Note: the PDK is modified. The flow below ran on ASAP7 with modified .lib files, in which the cells' delays, pin capacitances and power were randomly rescaled. The results are therefore not those of the original ASAP7. The other PDK files (.lef, .gds, wire RC) are unchanged.

### src/rtl/stage1.sv
// Decode/issue stage: holds one instruction, stalls on RAW hazards against stage2, flushes on mispredict.
// Latency: one register stage, zero bubbles when streaming; backpressure: rdy = !flush && (empty || handing off).
// Optional AXIS_CPU_STAGE1_STALL_CNT_EN adds a saturating hazard-cycle counter output stall_cnt.
module stage1 #(
    parameter int CODE_ADDR_WIDTH = 10
) (
    input  logic        clk,
    input  logic        rst_n,
    input  logic [7:0]  instr_in,
    input  logic        prev_vld,
    output logic        rdy,
    output logic [7:0]  instr_out,
    output logic        vld,
    input  logic        next_rdy,
    input  logic        branch_mispredict,
    input  logic        stage2_writes_A,
    input  logic        stage2_writes_X,
    input  logic        PC_en,
    output logic [5:0]  icount,
    output logic [3:0]  regfile_rd_addr,
    output logic        B_sel,
    output logic        ALU_en
`ifdef AXIS_CPU_STAGE1_STALL_CNT_EN
    ,
    output logic [15:0] stall_cnt
`endif
);

    // Opcode layout: class in [2:0], B source in [4], JMP sub-op in [7:5] (0 = JA), MISC [7]: 0 = TAX, 1 = TXA.
    localparam logic [2:0] CLS_ST   = 3'd2;
    localparam logic [2:0] CLS_STX  = 3'd3;
    localparam logic [2:0] CLS_ALU  = 3'd4;
    localparam logic [2:0] CLS_JMP  = 3'd5;
    localparam logic [2:0] CLS_MISC = 3'd7;

    // icount can never meaningfully exceed the code address span.
    localparam int         ICNT_MAX_I = (CODE_ADDR_WIDTH >= 6) ? 63 : (2 ** CODE_ADDR_WIDTH) - 1;
    localparam logic [5:0] ICNT_MAX   = ICNT_MAX_I[5:0];

    logic       r_vld;
    logic [7:0] r_instr;
    logic [5:0] r_icount;

    logic       w_is_alu;
    logic       w_is_jcond;
    logic       w_reads_a;
    logic       w_reads_x;
    logic       w_hazard;
    logic       w_vld;
    logic       w_handoff;
    logic       w_rdy;
    logic       w_accept;

    always_comb begin
        w_is_alu   = 1'b0;
        w_is_jcond = 1'b0;
        w_reads_a  = 1'b0;
        w_reads_x  = 1'b0;

        w_is_alu   = (r_instr[2:0] == CLS_ALU);
        w_is_jcond = (r_instr[2:0] == CLS_JMP) && (r_instr[7:5] != 3'd0);

        w_reads_a  = (r_instr[2:0] == CLS_ST) || w_is_alu || w_is_jcond ||
                     ((r_instr[2:0] == CLS_MISC) && !r_instr[7]);
        w_reads_x  = (r_instr[2:0] == CLS_STX) ||
                     ((r_instr[2:0] == CLS_MISC) && r_instr[7]) ||
                     ((w_is_alu || w_is_jcond) && r_instr[4]);
    end

    assign w_hazard  = r_vld && ((w_reads_a && stage2_writes_A) || (w_reads_x && stage2_writes_X));
    // rst_n gating keeps a held instruction from leaking out while reset is asserted.
    assign w_vld     = rst_n && r_vld && !w_hazard && !branch_mispredict;
    assign w_handoff = w_vld && next_rdy;
    assign w_rdy     = rst_n && !branch_mispredict && (!r_vld || w_handoff);
    assign w_accept  = prev_vld && w_rdy;

    always_ff @(posedge clk) begin
        if (!rst_n) begin
            r_vld    <= 1'b0;
            r_instr  <= 8'h00;
            r_icount <= 6'd0;
        end else begin
            if (branch_mispredict) begin
                r_vld <= 1'b0;
            end else if (w_accept) begin
                r_vld   <= 1'b1;
                r_instr <= instr_in;
            end else if (w_handoff) begin
                r_vld <= 1'b0;
            end

            if (w_accept) begin
                r_icount <= 6'd0;
            end else if (r_vld && PC_en && (r_icount != ICNT_MAX)) begin
                r_icount <= r_icount + 6'd1;
            end
        end
    end

`ifdef AXIS_CPU_STAGE1_STALL_CNT_EN
    logic [15:0] r_stall_cnt;

    always_ff @(posedge clk) begin
        if (!rst_n) begin
            r_stall_cnt <= 16'h0000;
        end else if (w_hazard && (r_stall_cnt != 16'hFFFF)) begin
            r_stall_cnt <= r_stall_cnt + 16'h0001;
        end
    end

    assign stall_cnt = r_stall_cnt;
`endif

    assign rdy             = w_rdy;
    assign vld             = w_vld;
    assign instr_out       = r_instr;
    assign icount          = r_icount;
    assign regfile_rd_addr = r_instr[3:0];
    assign B_sel           = r_instr[4];
    assign ALU_en          = w_handoff && (w_is_alu || w_is_jcond);

endmodule

### config.mk
export PLATFORM = asap7
export DESIGN_NAME = stage1
export DESIGN_NICKNAME = d
export VERILOG_FILES = /design/src/rtl/stage1.sv
export SDC_FILE = /design/constraint.sdc
export NUM_CORES = 1
export LEC_CHECK = 0
export BUFFER_PORTS_ARGS = -buffer_cell BUFx2_ASAP7_75t_R
export CORE_UTILIZATION = 35
export CORNER = WC
export CTS_CLUSTER_DIAMETER = 25
export DETAILED_ROUTE_END_ITERATION = 16
export GPL_ROUTABILITY_DRIVEN = 0
export PLACE_DENSITY_LB_ADDON = 0.3
export SLEW_MARGIN = 15
export SYNTH_ARGS = -nofsm -noshare
export SYNTH_HDL_FRONTEND = slang
export SYNTH_SLANG_ARGS = --single-unit
export WC_NLDM_LIB_FILES = /design/modified/asap7sc7p5t_AO_RVT_SS_nldm_211120.lib /design/modified/asap7sc7p5t_INVBUF_RVT_SS_nldm_220122.lib /design/modified/asap7sc7p5t_OA_RVT_SS_nldm_211120.lib /design/modified/asap7sc7p5t_SIMPLE_RVT_SS_nldm_211120.lib /design/modified/asap7sc7p5t_SEQ_RVT_SS_nldm_220123.lib
### constraint.sdc
# times in ps, capacitances in fF
create_clock -name clk -period 1208 [get_ports clk]
set_clock_uncertainty 5 [all_clocks]
set_input_delay 60.4 -clock clk [delete_from_list [all_inputs] [get_ports clk]]
set_output_delay 60.4 -clock clk [all_outputs]
set_load 0.5 [all_outputs]
### asap7_excerpts/config.mk
# Excerpt of asap7/config.mk
# The design's config.mk overrides what is set with ?=.
export DONT_USE_CELLS          = *x1p*_ASAP7* *xp*_ASAP7*
export DONT_USE_CELLS          += SDF* ICG*
export IO_PLACER_H             ?= M4
export IO_PLACER_V             ?= M5
export PLACE_DENSITY ?= 0.60
export MIN_ROUTING_LAYER       ?= M2
export MIN_CLK_ROUTING_LAYER   ?= M4
export MAX_ROUTING_LAYER       ?= M7
### asap7_excerpts/tech.lef
# Excerpt of asap7/lef/asap7_tech_1x_201209.lef
LAYER M2
  TYPE ROUTING ;
  DIRECTION HORIZONTAL ;
  WIDTH 0.018 ;
  PITCH 0.045 0.036 ;
END M2
LAYER M3
  TYPE ROUTING ;
  DIRECTION VERTICAL ;
  PITCH 0.036 ;
  WIDTH 0.018 ;
END M3
LAYER M4
  TYPE ROUTING ;
  DIRECTION HORIZONTAL ;
  PITCH 0.048 ;
  WIDTH 0.024 ;
END M4
LAYER M5
  TYPE ROUTING ;
  DIRECTION VERTICAL ;
  PITCH 0.048 ;
  WIDTH 0.024 ;
END M5
LAYER M6
  TYPE ROUTING ;
  DIRECTION HORIZONTAL ;
  PITCH 0.064 ;
  WIDTH 0.032 ;
END M6
LAYER M7
  TYPE ROUTING ;
  DIRECTION VERTICAL ;
  PITCH 0.064 ;
  WIDTH 0.032 ;
  TYPE ROUTING ;
  DIRECTION VERTICAL ;
END M7
# Excerpt of asap7/lef/asap7sc7p5t_28_R_1x_220121a.lef
SITE asap7sc7p5t
  CLASS CORE ;
  SIZE 0.054 BY 0.270 ;
END asap7sc7p5t
### asap7_excerpts/setRC.tcl
# Excerpt of asap7/setRC.tcl
# kohm/um and fF/um, for estimates until the routed wires are extracted.
set_layer_rc -layer M2 -resistance 4.62311E-02 -capacitance 1.84542E-01
set_layer_rc -layer M3 -resistance 3.63251E-02 -capacitance 1.53955E-01
set_layer_rc -layer M4 -resistance 2.03083E-02 -capacitance 1.89434E-01
set_layer_rc -layer M5 -resistance 1.93005E-02 -capacitance 1.71593E-01
set_layer_rc -layer M6 -resistance 1.18619E-02 -capacitance 1.76146E-01
set_layer_rc -layer M7 -resistance 1.25311E-02 -capacitance 1.47030E-01
set_wire_rc -signal -resistance 3.23151E-02 -capacitance 1.73323E-01
set_wire_rc -clock -resistance 5.13971E-02 -capacitance 1.44549E-01
### asap7_excerpts/modified/cells.lib
/* Modified .lib (not the original ASAP7 values) */
/* An excerpt, not the whole library; the values are the modified ones that the flow read. It holds,
   for a selection of cell families, the type with the most total area after synthesis of run 1.
   Some cells of the worst setup path after synthesis of run 1 are included. Some of that path's
   arcs have their delay table, with only the index points near the path's slews and loads. Of an
   arc's conditions, only those that set its delay on the path are kept. The other tables are
   samples, cut to their first index points. Units and nominal conditions, the same in each file,
   are given once. Other cells, attributes and tables are omitted. */
/* /design/modified/asap7sc7p5t_AO_RVT_SS_nldm_211120.lib (modified) */
library (asap7sc7p5t_AO_RVT_SS_nldm_211120) {
  delay_model : table_lookup;
  capacitive_load_unit (1,ff);
  leakage_power_unit : "1pW";
  time_unit : "1ps";
  voltage_unit : "1V";
  nom_voltage : 0.63;
  lu_table_template (delay_template_7x7_x1) {
    variable_1 : input_net_transition;
    variable_2 : total_output_net_capacitance;
  }
  cell (AO21x1_ASAP7_75t_R) {
    area : 0.08748;
    leakage_power () {
      value : 2616.73;
    }
    pin (Y) {
      direction : output;
      function : "(A1 * A2) + (B)";
      timing () {
        related_pin : "A2";
        timing_sense : positive_unate;
        timing_type : combinational;
        cell_rise (delay_template_7x7_x1) {
          index_1 ("40, 80");
          index_2 ("0.72, 1.44");
          values ( \
            "49.4169, 56.8802", \
            "60.0869, 67.6915" \
          );
        }
      }
    }
    pin (A1) {
      direction : input;
      capacitance : 0.432185;
    }
    pin (A2) {
      direction : input;
      capacitance : 0.443732;
    }
    pin (B) {
      direction : input;
      capacitance : 0.444478;
    }
  }
  cell (AOI211x1_ASAP7_75t_R) {
    area : 0.17496;
    pin (Y) {
      direction : output;
      function : "(!A1 * !B * !C) + (!A2 * !B * !C)";
      timing () {
        related_pin : "C";
        timing_sense : negative_unate;
        timing_type : combinational;
        when : "(!A1 * A2 * !B)";
        cell_rise (delay_template_7x7_x1) {
          index_1 ("20, 40");
          index_2 ("0.72, 1.44, 2.88");
          values ( \
            "31.3212, 41.4257, 61.0796", \
            "38.4175, 49.4265, 69.125" \
          );
        }
      }
    }
    pin (A1) {
      direction : input;
      capacitance : 0.639014;
    }
    pin (A2) {
      direction : input;
      capacitance : 0.708004;
    }
    pin (B) {
      direction : input;
      capacitance : 0.688897;
    }
    pin (C) {
      direction : input;
      capacitance : 0.759704;
    }
  }
}
/* /design/modified/asap7sc7p5t_INVBUF_RVT_SS_nldm_220122.lib (modified) */
library (asap7sc7p5t_INVBUF_RVT_SS_nldm_211120) {
  lu_table_template (delay_template_7x7_x1) {
    variable_1 : input_net_transition;
    variable_2 : total_output_net_capacitance;
  }
  power_lut_template (power_template_7x7_x1) {
    variable_1 : input_transition_time;
    variable_2 : total_output_net_capacitance;
  }
  cell (BUFx2_ASAP7_75t_R) {
    area : 0.0729;
    leakage_power () {
      value : 2847.71;
    }
    pin (Y) {
      direction : output;
      function : "A";
      internal_power () {
        related_pin : "A";
        rise_power (power_template_7x7_x1) {
          index_1 ("5, 10, 20");
          index_2 ("1.44, 2.88");
          values ( \
            "0.123241, 0.128854", \
            "0.121537, 0.126962", \
            "0.117788, 0.122386" \
          );
        }
      }
    }
    pin (A) {
      direction : input;
      capacitance : 0.33429;
    }
  }
  cell (BUFx6f_ASAP7_75t_R) {
    area : 0.1458;
    pin (Y) {
      direction : output;
      function : "A";
      timing () {
        related_pin : "A";
        timing_sense : positive_unate;
        timing_type : combinational;
        cell_rise (delay_template_7x7_x1) {
          index_1 ("20, 40");
          index_2 ("2.88, 5.76");
          values ( \
            "36.2655, 41.4866", \
            "45.4242, 50.6121" \
          );
        }
      }
    }
    pin (A) {
      direction : input;
      capacitance : 0.738698;
    }
  }
  cell (INVx1_ASAP7_75t_R) {
    area : 0.04374;
    leakage_power () {
      value : 947.592;
    }
    pin (Y) {
      direction : output;
      function : "!A";
    }
    pin (A) {
      direction : input;
      capacitance : 0.532465;
    }
  }
  cell (INVx2_ASAP7_75t_R) {
    area : 0.05832;
    pin (Y) {
      direction : output;
      function : "!A";
      timing () {
        related_pin : "A";
        timing_sense : negative_unate;
        timing_type : combinational;
        cell_fall (delay_template_7x7_x1) {
          index_1 ("20, 40");
          index_2 ("1.44, 2.88");
          values ( \
            "14.8227, 19.6512", \
            "19.9921, 26.7141" \
          );
        }
      }
    }
    pin (A) {
      direction : input;
      capacitance : 1.02061;
    }
  }
}
/* /design/modified/asap7sc7p5t_OA_RVT_SS_nldm_211120.lib (modified) */
library (asap7sc7p5t_OA_RVT_SS_nldm_211120) {
  lu_table_template (delay_template_7x7_x1) {
    variable_1 : input_net_transition;
    variable_2 : total_output_net_capacitance;
  }
  power_lut_template (power_template_7x7_x1) {
    variable_1 : input_transition_time;
    variable_2 : total_output_net_capacitance;
  }
  cell (OA211x2_ASAP7_75t_R) {
    area : 0.11664;
    leakage_power () {
      value : 2177.38;
    }
    pin (Y) {
      direction : output;
      function : "(A1 * B * C) + (A2 * B * C)";
      timing () {
        related_pin : "A1";
        timing_sense : positive_unate;
        timing_type : combinational;
        cell_rise (delay_template_7x7_x1) {
          index_1 ("5, 10");
          index_2 ("1.44, 2.88");
          values ( \
            "35.9422, 42.1405", \
            "37.2603, 43.4434" \
          );
        }
      }
      internal_power () {
        related_pin : "C";
        when : "(!A1 * A2 * B)";
        rise_power (power_template_7x7_x1) {
          index_1 ("5, 10, 20");
          index_2 ("1.44, 2.88, 5.76");
          values ( \
            "0.171603, 0.1761, 0.182494", \
            "0.170796, 0.175306, 0.181759", \
            "0.169375, 0.174243, 0.180606" \
          );
        }
      }
    }
    pin (A1) {
      direction : input;
      capacitance : 0.316763;
    }
    pin (A2) {
      direction : input;
      capacitance : 0.336982;
    }
    pin (B) {
      direction : input;
      capacitance : 0.255459;
    }
    pin (C) {
      direction : input;
      capacitance : 0.262609;
    }
  }
}
/* /design/modified/asap7sc7p5t_SIMPLE_RVT_SS_nldm_211120.lib (modified) */
library (asap7sc7p5t_SIMPLE_RVT_SS_nldm_211120) {
  lu_table_template (delay_template_7x7_x1) {
    variable_1 : input_net_transition;
    variable_2 : total_output_net_capacitance;
  }
  cell (AND3x1_ASAP7_75t_R) {
    area : 0.08748;
    leakage_power () {
      value : 1899.83;
    }
    pin (Y) {
      direction : output;
      function : "(A * B * C)";
      timing () {
        related_pin : "C";
        timing_sense : positive_unate;
        timing_type : combinational;
        cell_rise (delay_template_7x7_x1) {
          index_1 ("10, 20, 40");
          index_2 ("0.72, 1.44");
          values ( \
            "38.9181, 45.4053", \
            "41.2042, 47.6613", \
            "45.3572, 51.8394" \
          );
        }
      }
    }
    pin (A) {
      direction : input;
      capacitance : 0.444421;
    }
    pin (B) {
      direction : input;
      capacitance : 0.414018;
    }
    pin (C) {
      direction : input;
      capacitance : 0.413378;
    }
  }
  cell (NAND3x1_ASAP7_75t_R) {
    area : 0.16038;
    leakage_power () {
      value : 1375.06;
    }
    pin (Y) {
      direction : output;
      function : "(!A) + (!B) + (!C)";
      timing () {
        related_pin : "A";
        timing_sense : negative_unate;
        timing_type : combinational;
        cell_rise (delay_template_7x7_x1) {
          index_1 ("5, 10, 20");
          index_2 ("0.72, 1.44, 2.88");
          values ( \
            "12.372, 16.7822, 24.9472", \
            "13.6438, 17.9788, 26.398", \
            "16.6366, 20.8815, 29.2354" \
          );
        }
      }
    }
    pin (A) {
      direction : input;
      capacitance : 0.879869;
    }
    pin (B) {
      direction : input;
      capacitance : 0.85491;
    }
    pin (C) {
      direction : input;
      capacitance : 0.817074;
    }
  }
  cell (NOR2x1_ASAP7_75t_R) {
    area : 0.08748;
    leakage_power () {
      value : 1447.21;
    }
    pin (Y) {
      direction : output;
      function : "(!A * !B)";
      timing () {
        related_pin : "A";
        timing_sense : negative_unate;
        timing_type : combinational;
        cell_rise (delay_template_7x7_x1) {
          index_1 ("5, 10, 20");
          index_2 ("0.72, 1.44");
          values ( \
            "11.0163, 14.6899", \
            "12.3057, 16.0065", \
            "14.5377, 18.2662" \
          );
        }
      }
    }
    pin (A) {
      direction : input;
      capacitance : 0.611133;
    }
    pin (B) {
      direction : input;
      capacitance : 0.621175;
    }
  }
  cell (OR4x1_ASAP7_75t_R) {
    area : 0.10206;
    leakage_power () {
      value : 1353.16;
    }
    pin (Y) {
      direction : output;
      function : "(A) + (B) + (C) + (D)";
      timing () {
        related_pin : "C";
        timing_sense : positive_unate;
        timing_type : combinational;
        cell_fall (delay_template_7x7_x1) {
          index_1 ("10, 20");
          index_2 ("0.72, 1.44, 2.88");
          values ( \
            "80.1327, 89.0357, 103.27", \
            "82.7678, 91.6607, 105.9" \
          );
        }
      }
    }
    pin (A) {
      direction : input;
      capacitance : 0.382252;
    }
    pin (B) {
      direction : input;
      capacitance : 0.351817;
    }
    pin (C) {
      direction : input;
      capacitance : 0.349039;
    }
    pin (D) {
      direction : input;
      capacitance : 0.362213;
    }
  }
  cell (XNOR2x2_ASAP7_75t_R) {
    area : 0.16038;
    leakage_power () {
      value : 5018.34;
    }
    pin (Y) {
      direction : output;
      function : "(A * B) + (!A * !B)";
      timing () {
        related_pin : "A";
        timing_sense : positive_unate;
        timing_type : combinational;
        when : "B";
        cell_rise (delay_template_7x7_x1) {
          index_1 ("5, 10");
          index_2 ("1.44, 2.88, 5.76");
          values ( \
            "25.1362, 29.7751, 37.7903", \
            "26.1794, 30.8199, 38.8359" \
          );
        }
      }
    }
    pin (A) {
      direction : input;
      capacitance : 0.875125;
    }
    pin (B) {
      direction : input;
      capacitance : 0.833027;
    }
  }
}
/* /design/modified/asap7sc7p5t_SEQ_RVT_SS_nldm_220123.lib (modified) */
library (asap7sc7p5t_SEQ_RVT_SS_nldm_220123) {
  lu_table_template (delay_template_7x7) {
    variable_1 : input_net_transition;
    variable_2 : total_output_net_capacitance;
  }
  power_lut_template (passive_power_template_7x1) {
    variable_1 : input_transition_time;
  }
  cell (DFFHQNx1_ASAP7_75t_R) {
    area : 0.2916;
    leakage_power () {
      value : 4974.22;
    }
    pin (QN) {
      direction : output;
      function : "IQN";
      timing () {
        related_pin : "CLK";
        timing_sense : non_unate;
        timing_type : rising_edge;
        cell_rise (delay_template_7x7) {
          index_1 ("5, 10");
          index_2 ("0.72, 1.44");
          values ( \
            "58.5595, 65.0545", \
            "60.0954, 66.586" \
          );
        }
      }
    }
    pin (CLK) {
      direction : input;
      capacitance : 0.446638;
      internal_power () {
        when : "(!D * !QN)";
        fall_power (passive_power_template_7x1) {
          index_1 ("5, 10");
          values ( \
            "0.361042, 0.359359" \
          );
        }
      }
    }
    pin (D) {
      direction : input;
      capacitance : 0.524726;
    }
    ff (IQN,IQNN) {
      clocked_on : "CLK";
      next_state : "!D";
    }
  }
}
# results with the modified .lib
; Use of the excerpt's cells after synthesis of run 1
[synth_cells_by_type]
columns = lib_cell, count, total_area_um2
row1 = DFFHQNx1, 15, 4.374
row2 = BUFx2, 21, 1.531
row3 = OA211x2, 10, 1.166
row4 = AO21x1, 12, 1.050
row5 = INVx1, 16, 0.700
row6 = AOI211x1, 3, 0.525
row7 = XNOR2x2, 3, 0.481
row8 = AND3x1, 4, 0.350
row9 = OR4x1, 3, 0.306
row10 = INVx2, 4, 0.233
row11 = NAND3x1, 1, 0.160
row12 = BUFx6f, 1, 0.146
row13 = NOR2x1, 1, 0.087
row14 = other types (9), 15, 1.618
row15 = total, 109, 12.728

; Worst setup path after synthesis of run 1, arc by arc
; No wires, ideal clock.
[synth_launch]
path_type = register -> output
launch_clk_at_ps = 0.0
[synth_arcs]
columns = lib_cell, arc, edge_in_out, input_transition_ps, load_fF, cell_delay_ps
row1 = DFFHQNx1, CLK->QN, rise->rise, 0.0, 1.41, 63.3
row2 = INVx2, A->Y, rise->fall, 32.8, 1.48, 18.3
row3 = OR4x1, C->Y, fall->fall, 18.1, 1.26, 88.9
row4 = AO21x1, A1->Y, fall->fall, 39.6, 1.40, 62.8
row5 = AOI211x1, C->Y, fall->rise, 31.4, 1.37, 44.9
row6 = AO21x1, A2->Y, rise->rise, 65.5, 1.11, 60.3
row7 = AND3x1, C->Y, rise->rise, 34.2, 0.74, 44.3
row8 = BUFx6f, A->Y, rise->rise, 23.2, 0.50, 33.4
[synth_capture]
arrival_time_ps = 416.3
t_required_ps = 1142.6
setup_slack_ps = 726.3

# results with the modified .lib
==> results of run 1 <==
-- worst register-to-register path: stages, from the launching register on --
cell and delay, ps:
DFFHQNx1 81, INVx2 21, OR4x1 94, AO21x1 67, AO211x2 82, NAND2x1 55, OA211x2 54
-- logic make-up (layout without fill, tap and decap cells) --
kind of cell | Yosys count | after routing | synth area share, %
and+or+nand+nor | 21 | 21 | 16.15
buffers and inverters | 42 | 61 | 20.50
AOI/OAI and AO/OA | 28 | 28 | 25.20
xor gates and xnor gates | 3 | 3 | 3.780
DFF | 15 | 15 | 34.36
-- final cells by class --
class / instances / area [sq um]
Fill cell: 189 / 20.27
Multi-Input combinational cell: 52 / 5.745
Sequential cell: 15 / 4.374
Timing Repair Buffer: 37 / 2.697
Tap cell: 44 / 1.283
Inverter: 20 / 0.9331
Clock buffer: 4 / 0.3062
-- cell usage in the layout, fill, tap and decap left out, drive strengths merged --
master  count
AO32        1
OR4         3
AND4        4
OA211      10
XNOR2       3
AND3        4
AOI211      3
NAND2       1
NOR2        1
OAI21       1
DFFHQN     15
AND2        3
INV        20
AO211       1
BUF        41
OR5         1
OR3         3
AO21       12
NAND3       1
-- sequential cells by signal, indices dropped and copies added, names as in the netlist --
signal	count
r_vld	1
instr_out	8
icount	6
-- per-stage QoR --
stage	worst slack [ps]	hold WS (ps)	std cells	total power [uW]
floorplan	726.3	54.18	109	13.84
global placement	710.2	85.98	168	14.84
detailed placement	691.3	86.37	168	14.88
CTS	590.9	6.880	172	20.72
global route	565.0	5.314	172	21.35
finish	592.0	7.391	172	20.54
-- path summary, 6_finish.rpt --
check                                 start                         to
setup / recovery  instr_out[7]$_SDFFE_PN0P_                        rdy
hold / removal            branch_mispredict         r_vld$_SDFFE_PP0P_
setup reg to reg  instr_out[7]$_SDFFE_PN0P_  instr_out[2]$_SDFFE_PN0P_
hold reg to reg      icount[5]$_SDFFE_PP0P_     icount[5]$_SDFFE_PP0P_
-- layer usage --
layer	part of all wire [%]	global-route usage, %
M7	0	0
M6	0	0
M5	8.3	3.371
M4	8.7	1.825
M3	46	10.02
M2	36	9.524
-- power groups by stage --
stage,logic [uW],clock network [uW],registers [uW]
detailed placement,4.35,0,10.5
finish,4.32,6.10,10.1
global placement,4.31,0,10.5
floorplan,3.36,0,10.5
global route,4.60,6.58,10.2
CTS,4.37,6.22,10.1
==> metrics, run 1 <==
status=completed; core area=35.60 sq um; worst slew pin tran=around 140 ps; Area Overhead vs Synth=20.51%; design area=around 15 sq um; CTS root buffer=BUFx2; final core utilization=43.08%; Pre-antenna DRT Iters=2; vias in the first global route=about 1000; Die X=around 8.0 um; Area contributors post-synth=DFFHQNx1, BUFx2, OA211x2; syn nets=about 130; Detailed Route Iter0 Violations=26; Final Setup Violations=0; post-DP HPWL=203.7 um; Syn Area/Cell=roughly 0.12 sq um; unrepaired setup endpoints after global routing=false; mapped cell area=~13 sq um; synth warn=1; WHS Path Cells=2; Async S/R FF share, synth=0%; Setup Crit Path Kind=reg2out; share of post-route cells with drive strength above 1=approximately 50%; clk buf depth=2; final slew viol count=0; synth cell count leaders=BUFx2, INVx1, DFFHQNx1; Period minus WS final=a little over 600 ps; reg-to-reg slack, setup=738 ps; die area=64.48 sq um; slew margin rel.=between 50% and 60%; placed standard-cell area=roughly 15 sq um; row cnt=22; final hold viol count=0; Hold Buf Count CTS=0; vias per cell=between 5 and 6; top achievable clock speed=1.623 GHz; grt ovf=0; count of different cell masters after synthesis=22; max incr delay on CP=94 ps; Max Cap Viol=0; CP endpoint kind=output pin; most used cell, CP=AO21x1; CP max-delay cell=OR4x1; CTS buffer count=3; Peak supply drop=~0.00043 V; CP Max Fanout=4; post-CTS sizing=0; Worst Setup Start Kind=register; first-pass GRT wire length=approximately 420 um; Required @ worst endpoint=roughly 1100 ps; DR WL M4=between 20 and 25 um; wire length on M2=slightly above 90 um; Critical Path AT=around 550 ps; worst-path cell chain=INVx2, OR4x1, AO21x1, AOI211x1, AO21x1, AND3x1, BUFx2; Pwr Density=about 1300 mW/mm^2; Worst Hold Class=in2reg; Reg2Reg Depth=6; Clock Latency Late Sink=between 80 and 90 ps; clock net sink count=15; switching share of power=around a quarter; WL per Instance=1.471 um; Synth area leader=DFFHQNx1; sequential share of power=roughly half; Leak=about 0.29 uW; Psw=5.495 uW; Post-CTS Setup Inserts=0; final net count=~150; Pint=~15 uW; # diodes=0; Final ANT Viol Nets=0; M3 wire length=~120 um; family with the most delay on the worst path=compound AO/OA/AOI/OAI gates; vias=between 900 and 1000; Stages on worst setup path=7; drt total wl=between 200 and 300 um; CTS tree=done; starting density of the core=35.75%; Seq/Total Area, Yosys=between 30% and 40%; CP bufs+invs=2; Yosys top cell area share=roughly a third; Ports=38; htree depth=1; fin crit share=a little over 50%; DRC violations left=0; setup tns final=0 ps; Comb power frac=a little over a fifth; Post-synth top flop=DFFHQNx1; largest net degree at the start of global routing=16; Total GRT Usage=5.037%; Clock Power Share=between 20% and 30%; post-synthesis cell count=109; count leader, synth=BUFx2; Die Ht=8.030 um; port bufs=37; Yosys reg bits=15; CTS clk-pin slew, worst paths=roughly 60 ps
(Power assumes the default switching activity.)
==> inputs of run 2 (changes only) <==
Settings changed: ABC_AREA set to 1.
Clock period 1208 ps to 540 ps, I/O delays scaled along.
# results with the modified .lib
==> metrics, run 2 <==
status=completed; mapped cell area=17.28 sq um (+36%); vias in the first global route=1125 (+15%); r2r startpoint=instr_out[0]$_SDFFE_PN0P_; first-pass GRT wire length=487 um (+17%); Critical Path End=rdy; Detailed Route Iter0 Violations=18 (-31%); port bufs=37 (unchanged); Pint=38.23 uW (+160%); Psw=15.38 uW (+180%); Peak supply drop=0.0009221 V (+110%); setup tns final=0 ps (unchanged); Area contributors post-synth=DFFHQNx1, NOR3x2, NOR3x1; Max Cap Viol=0 (unchanged); CTS root buffer=BUFx2; grt ovf=0 (unchanged); Pre-antenna DRT Iters=2 (unchanged); max incr delay on CP=92 ps (-2 ps); Ports=38 (unchanged); CP max-delay cell=DFFHQNx1; Reg2Reg Depth=10 (+4); slew margin rel.=59.88% (+4.9 points); syn nets=136 (+8.8%); starting density of the core=36.74% (+1.0 points); Final ANT Viol Nets=0 (unchanged); synth cell count leaders=INVx1, DFFHQNx1, NOR2x1; Async S/R FF share, synth=0% (unchanged); Setup WS post-layout=53.11 ps (-538.9 ps); count of different cell masters after synthesis=18 (-18%); clock net sink count=15 (unchanged); CTS tree=done; Final Setup Violations=0 (unchanged); startpoint of the worst setup timing path=instr_out[0]$_SDFFE_PN0P_; Critical Path AT=455 ps (-96 ps); sequential share of power=41.4% (-7.9 points); Period minus WS final=486.9 ps; most frequent cells in the layout=BUFx2, INVx1, NOR2x1, DFFHQNx1, NOR3x1; CTS clk-pin slew, worst paths=63 ps (+3 ps); CTS buffer count=3 (unchanged); Fillers=245 (+30%); fin crit share=90.16%; synth warn=1 (unchanged); Total GRT Usage=4.868% (-0.17 points); Post-Place Worst Slack=154.5 ps (-536.7 ps); post-DP HPWL=237.3 um (+16%); final slew viol count=0 (unchanged); # diodes=0 (unchanged); Seq/Total Area, Yosys=25.32% (-9.0 points); switching share of power=28.50% (+1.7 points); max reg flops=8 (unchanged); drt total wl=285 um (+13%); final net count=184 (+27%); CP endpoint kind=output pin; post-CTS sizing=0 (unchanged); vias per cell=4.806 (-14%); Clock Power Share=35.7% (+6.0 points); share of post-route cells with drive strength above 1=56.89% (+7.7 points); Comb power frac=23.0% (+2.0 points); top achievable clock speed=between 2 and 2.5 GHz; unrepaired setup endpoints after global routing=false; Hold Buf Count CTS=12 (+12); most common cell after layout, fill and taps aside=BUFx2; Worst Setup Start Kind=register; die area=81.45 sq um (+26%); reg2reg end=instr_out[4]$_SDFFE_PN0P_; DRC violations left=0 (unchanged); Leak=0.3643 uW (+28%); final hold viol count=0 (unchanged); Post-CTS Setup Inserts=0 (unchanged); worst slew pin tran=128.4 ps (-15.62 ps); htree depth=1 (unchanged); Post-synth top flop=DFFHQNx1; post-synthesis cell count=120 (+10%); Yosys top cell area share=25.32% (-9.0 points); vias=1043 (+8.9%); Die Ht=9.025 um (+12%); core area=47.02 sq um (+32%); Required @ worst endpoint=508 ps (-635 ps); Setup Crit Path Kind=reg2out; Worst Hold Class=in2reg; clk buf depth=2 (unchanged); design area=22.16 sq um (+44%); Area Overhead vs Synth=28.27%; CP Max Fanout=9 (+5); Pwr Density=2436 mW/mm^2 (+82%); placed standard-cell area=20.66 sq um (+37%); worst-path cell chain=INVx3, NAND2x2, NOR2x2, NOR2x2, NOR2x1, OAI21x1, NOR3x1, OAI21x1, INVx1, BUFx2; largest net degree at the start of global routing=15 (-1); Clock Latency Late Sink=89 ps (+2 ps); Synth area leader=DFFHQNx1; WL per Instance=1.313 um (-11%); row cnt=25 (+14%); Yosys reg bits=15 (unchanged); Die X=9.025 um (+12%); reg-to-reg slack, setup=176 ps (-563 ps); Syn Area/Cell=0.1440 sq um (+23%); count leader, synth=INVx1
[run 2: cell types whose count changed after synthesis, moves of 4 or more]
| cell | change |
|---|---|
| AND3x1 | -4 |
| NAND2x1 | +7 |
| XOR2x2 | +5 |
| AO21x1 | -12 |
| NOR3x1 | +14 |
| NOR2x1 | +14 |
| NOR3x2 | +11 |
| OA211x2 | -10 |
| BUFx2 | -14 |
| NOR2x2 | +8 |
| OA21x2 | +5 |
[run 2: worst max-delay path, delay by kind of cell (launching register included)]
family / cells / cell delay [ps]
flip-flops: 1 / 92
AND/OR/NAND/NOR: 5 / 78
AO/OA/AOI/OAI: 2 / 88
buffers and inverters: 3 / 105
[run 2: per-layer routing]
layer	GRT usage [%]	share of wire (%)	up-vias	routed length, um
M2	10.13	39	525	110
M4	1.406	6.3	26	18
M5	3.381	8.4	0	24
M6	0	0	0	0
M7	0	0	-	0
M3	9.029	46	47	132
M1	-	-	445	-
[run 2: power groups by stage]
stage          registers [uW]  logic (uW)  clock network [uW]
6_report                 22.3        12.4                19.3
3_5_place_dp             23.2        11.4                   0
2_1_floorplan            23.1        8.67                   0
4_1_cts                  22.4        12.5                19.8
3_3_place_gp             23.2        11.4                   0
5_1_grt                  22.4        13.2                20.9
[run 2: cells by family (layout without fill, tap and decap cells)]
kind of cell              count (synthesis)  in the layout  synth area share [%]
buffers and inverters                    32             79                 11.98
DFF                                      15             15                 25.32
AOI/OAI and AO/OA                         8              8                 4.979
and+or+nand+nor                          60             60                 53.08
xor gates and xnor gates                  5              5                 4.641
[run 2: metrics by stage]
step	hold WS (ps)	util (%)	instances	power, uW
finish	4.901	47.13	217	53.98
global route	0.4124	47.13	217	56.56
CTS	4.107	46.82	215	54.59
detailed placement	72.49	43.94	199	34.66
global placement	71.57	43.94	199	34.58
floorplan	35.45	-	120	31.81
[run 2: final cells by class]
class | count | area (sq um) | area share (%)
multi-input cells | 73 | 10.83 | 48.88
flip-flops and latches | 15 | 4.374 | 19.74
repair buffers | 52 | 3.864 | 17.43
well taps | 50 | 1.458 | 6.579
inverters | 23 | 1.152 | 5.197
clock buffers | 4 | 0.4811 | 2.171
[run 2: how the worst min path moves through the flow]
stage	from	end	slack, ps	cells past startpoint
2_1_floorplan	instr_in[7]	instr_out[7]$_SDFFE_PN0P_	35	2
3_3_place_gp	instr_in[1]	instr_out[1]$_SDFFE_PN0P_	72	3
3_5_place_dp	instr_in[1]	instr_out[1]$_SDFFE_PN0P_	72	3
4_1_cts	instr_in[3]	instr_out[3]$_SDFFE_PN0P_	4	4
5_1_grt	instr_in[6]	instr_out[6]$_SDFFE_PN0P_	0.4	4
6_report	prev_vld	instr_out[1]$_SDFFE_PN0P_	5	4
==> inputs of run 3 (changes only) <==
--- a/config.mk
+++ b/config.mk
@@ -8,4 +8,5 @@
 export ABC_AREA = 1
 export BUFFER_PORTS_ARGS = -buffer_cell BUFx2_ASAP7_75t_R
+export CORE_MARGIN = 2.5
 export CORE_UTILIZATION = 35
 export CORNER = WC
==> constraint.sdc (replaced) <==
# times in ps, capacitances in fF
create_clock -name clk -period 540 [get_ports clk]
set_clock_uncertainty 5 [all_clocks]
set_input_delay 108 -clock clk [delete_from_list [all_inputs] [get_ports clk]]
set_output_delay 108 -clock clk [all_outputs]
set_load 0.5 [all_outputs]
# results with the modified .lib
==> metrics, run 3 (synthesized netlist as in run 2, its figures left out) <==
Fillers=267 (+9.0%); status=completed; Period minus WS final=507.8 ps (+20.91 ps); CP max-delay cell=DFFHQNx1; setup tns final=0 ps (unchanged); Pre-antenna DRT Iters=2 (unchanged); die area=144.6 sq um (+78%); final hold viol count=0 (unchanged); CTS tree=done; Post-Place Worst Slack=74.78 ps (-79.75 ps); Die X=12.03 um (+33%); Final Setup Violations=0 (unchanged); final slew viol count=0 (unchanged); vias per cell=4.686 (-2.5%); Worst Hold Class=in2reg; CTS root buffer=BUFx2; final core utilization=44.90% (-2.2 points); drt total wl=331 um (+16%); worst-path cell chain=INVx3, NAND2x2, NOR2x2, NOR2x2, NOR2x1, OAI21x1, NOR3x1, OAI21x1, INVx1, BUFx2; post-CTS sizing=0 (unchanged); htree depth=1 (unchanged); Area Overhead vs Synth=22.20%; # diodes=0 (unchanged); Required @ worst endpoint=427 ps (-81 ps); Critical Path AT=395 ps (-60 ps); Worst Setup Start Kind=register; max incr delay on CP=93 ps (about the same); Ports=38 (unchanged); starting density of the core=36.74% (unchanged); Final ANT Viol Nets=0 (unchanged); core area=47.02 sq um (unchanged); Post-CTS Setup Inserts=0 (unchanged); row cnt=25 (unchanged); DRC violations left=0 (unchanged); clk buf depth=2 (unchanged); Max Cap Viol=0 (unchanged); slew margin rel.=61.13% (+1.2 points); WHS Path Cells=3 (-1); first-pass GRT wire length=536 um (+10%); Setup Crit Path Kind=reg2out; top achievable clock speed=1.969 GHz (-4.1%); port bufs=37 (unchanged); vias=956 (-8.3%); CP endpoint kind=output pin; Clock Latency Late Sink=87 ps (-2 ps); most frequent cells in the layout=BUFx2, INVx1, NOR2x1, DFFHQNx1, NOR3x1; Reg2Reg Depth=11 (+1); Total GRT Usage=2.975% (-1.9 points); grt ovf=0 (unchanged); clock net sink count=15 (unchanged); Detailed Route Iter0 Violations=3 (-15); final net count=171 (-7.1%); vias in the first global route=1117 (-0.71%); CTS clk-pin slew, worst paths=58 ps (-5 ps); share of post-route cells with drive strength above 1=53.25% (-3.6 points); WL per Instance=1.623 um (+24%); CTS buffer count=3 (unchanged); Peak supply drop=0.0006009 V (-35%); post-DP HPWL=290.2 um (+22%); max reg flops=8 (unchanged); Die Ht=12.03 um (+33%); Leak=0.3411 uW (-6.4%); Pwr Density=2245 mW/mm^2 (-7.8%); unrepaired setup endpoints after global routing=false; worst slew pin tran=124.4 ps (-3.976 ps); CP Max Fanout=4 (-5); fin crit share=94.04% (+3.9 points); Hold Buf Count CTS=0 (-12); most common cell after layout, fill and taps aside=BUFx2; largest net degree at the start of global routing=15 (unchanged); Setup WS post-layout=32.21 ps (-20.91 ps)
run 3: critical path, delay by kind of cell, from the launching register on:
kind | cells | cell delay, ps
compound gates | 2 | 46
buf+inv | 3 | 87
flops | 1 | 93
simple gates | 5 | 79
run 3: cell type report:
cell class | instances | area [sq um] | area share [%]
inverter | 23 | 1.152 | 5.456
clock buffer | 4 | 0.3062 | 1.450
multi-input combinational | 73 | 10.83 | 51.31
tap | 50 | 1.458 | 6.906
sequential | 15 | 4.374 | 20.72
timing repair buffer | 39 | 2.989 | 14.16
run 3: power breakdown:
group	switching, uW	total, uW	internal [uW]
combinational	5.86	11.5	5.36
sequential	0.771	22.3	21.5
clock	7.76	13.6	5.83
run 3: final timing paths:
| path | from | to | slack, ps |
|---|---|---|---|
| worst min register to register | instr_out[3]$_SDFFE_PN0P_ | instr_out[3]$_SDFFE_PN0P_ | 81 |
| worst max register to register | instr_out[0]$_SDFFE_PN0P_ | instr_out[6]$_SDFFE_PN0P_ | 179 |
| worst min-delay path | instr_in[1] | instr_out[1]$_SDFFE_PN0P_ | 51 |
| worst max-delay path | instr_out[0]$_SDFFE_PN0P_ | rdy | 32 |
run 3: metrics by stage:
stage | instance area (sq um) | cells | total power (uW) | hold WS (ps)
floorplan | 17.28 | 120 | 31.81 | 80.21
global placement | 20.81 | 200 | 34.84 | 81.56
detailed placement | 20.81 | 200 | 34.98 | 82.36
CTS | 21.11 | 204 | 48.11 | 50.02
global route | 21.11 | 204 | 49.66 | 46.66
finish | 21.11 | 204 | 47.40 | 51.24
run 3: metal layers:
layer  global-route usage (%)  vias up  wire length (um)
M6                          0        0                 0
M5                      2.537        0                41
M1                          -      418                 -
M7                          0        -                 0
M4                      1.568       26                36
M2                      5.393      466               118
M3                      5.261       46               135
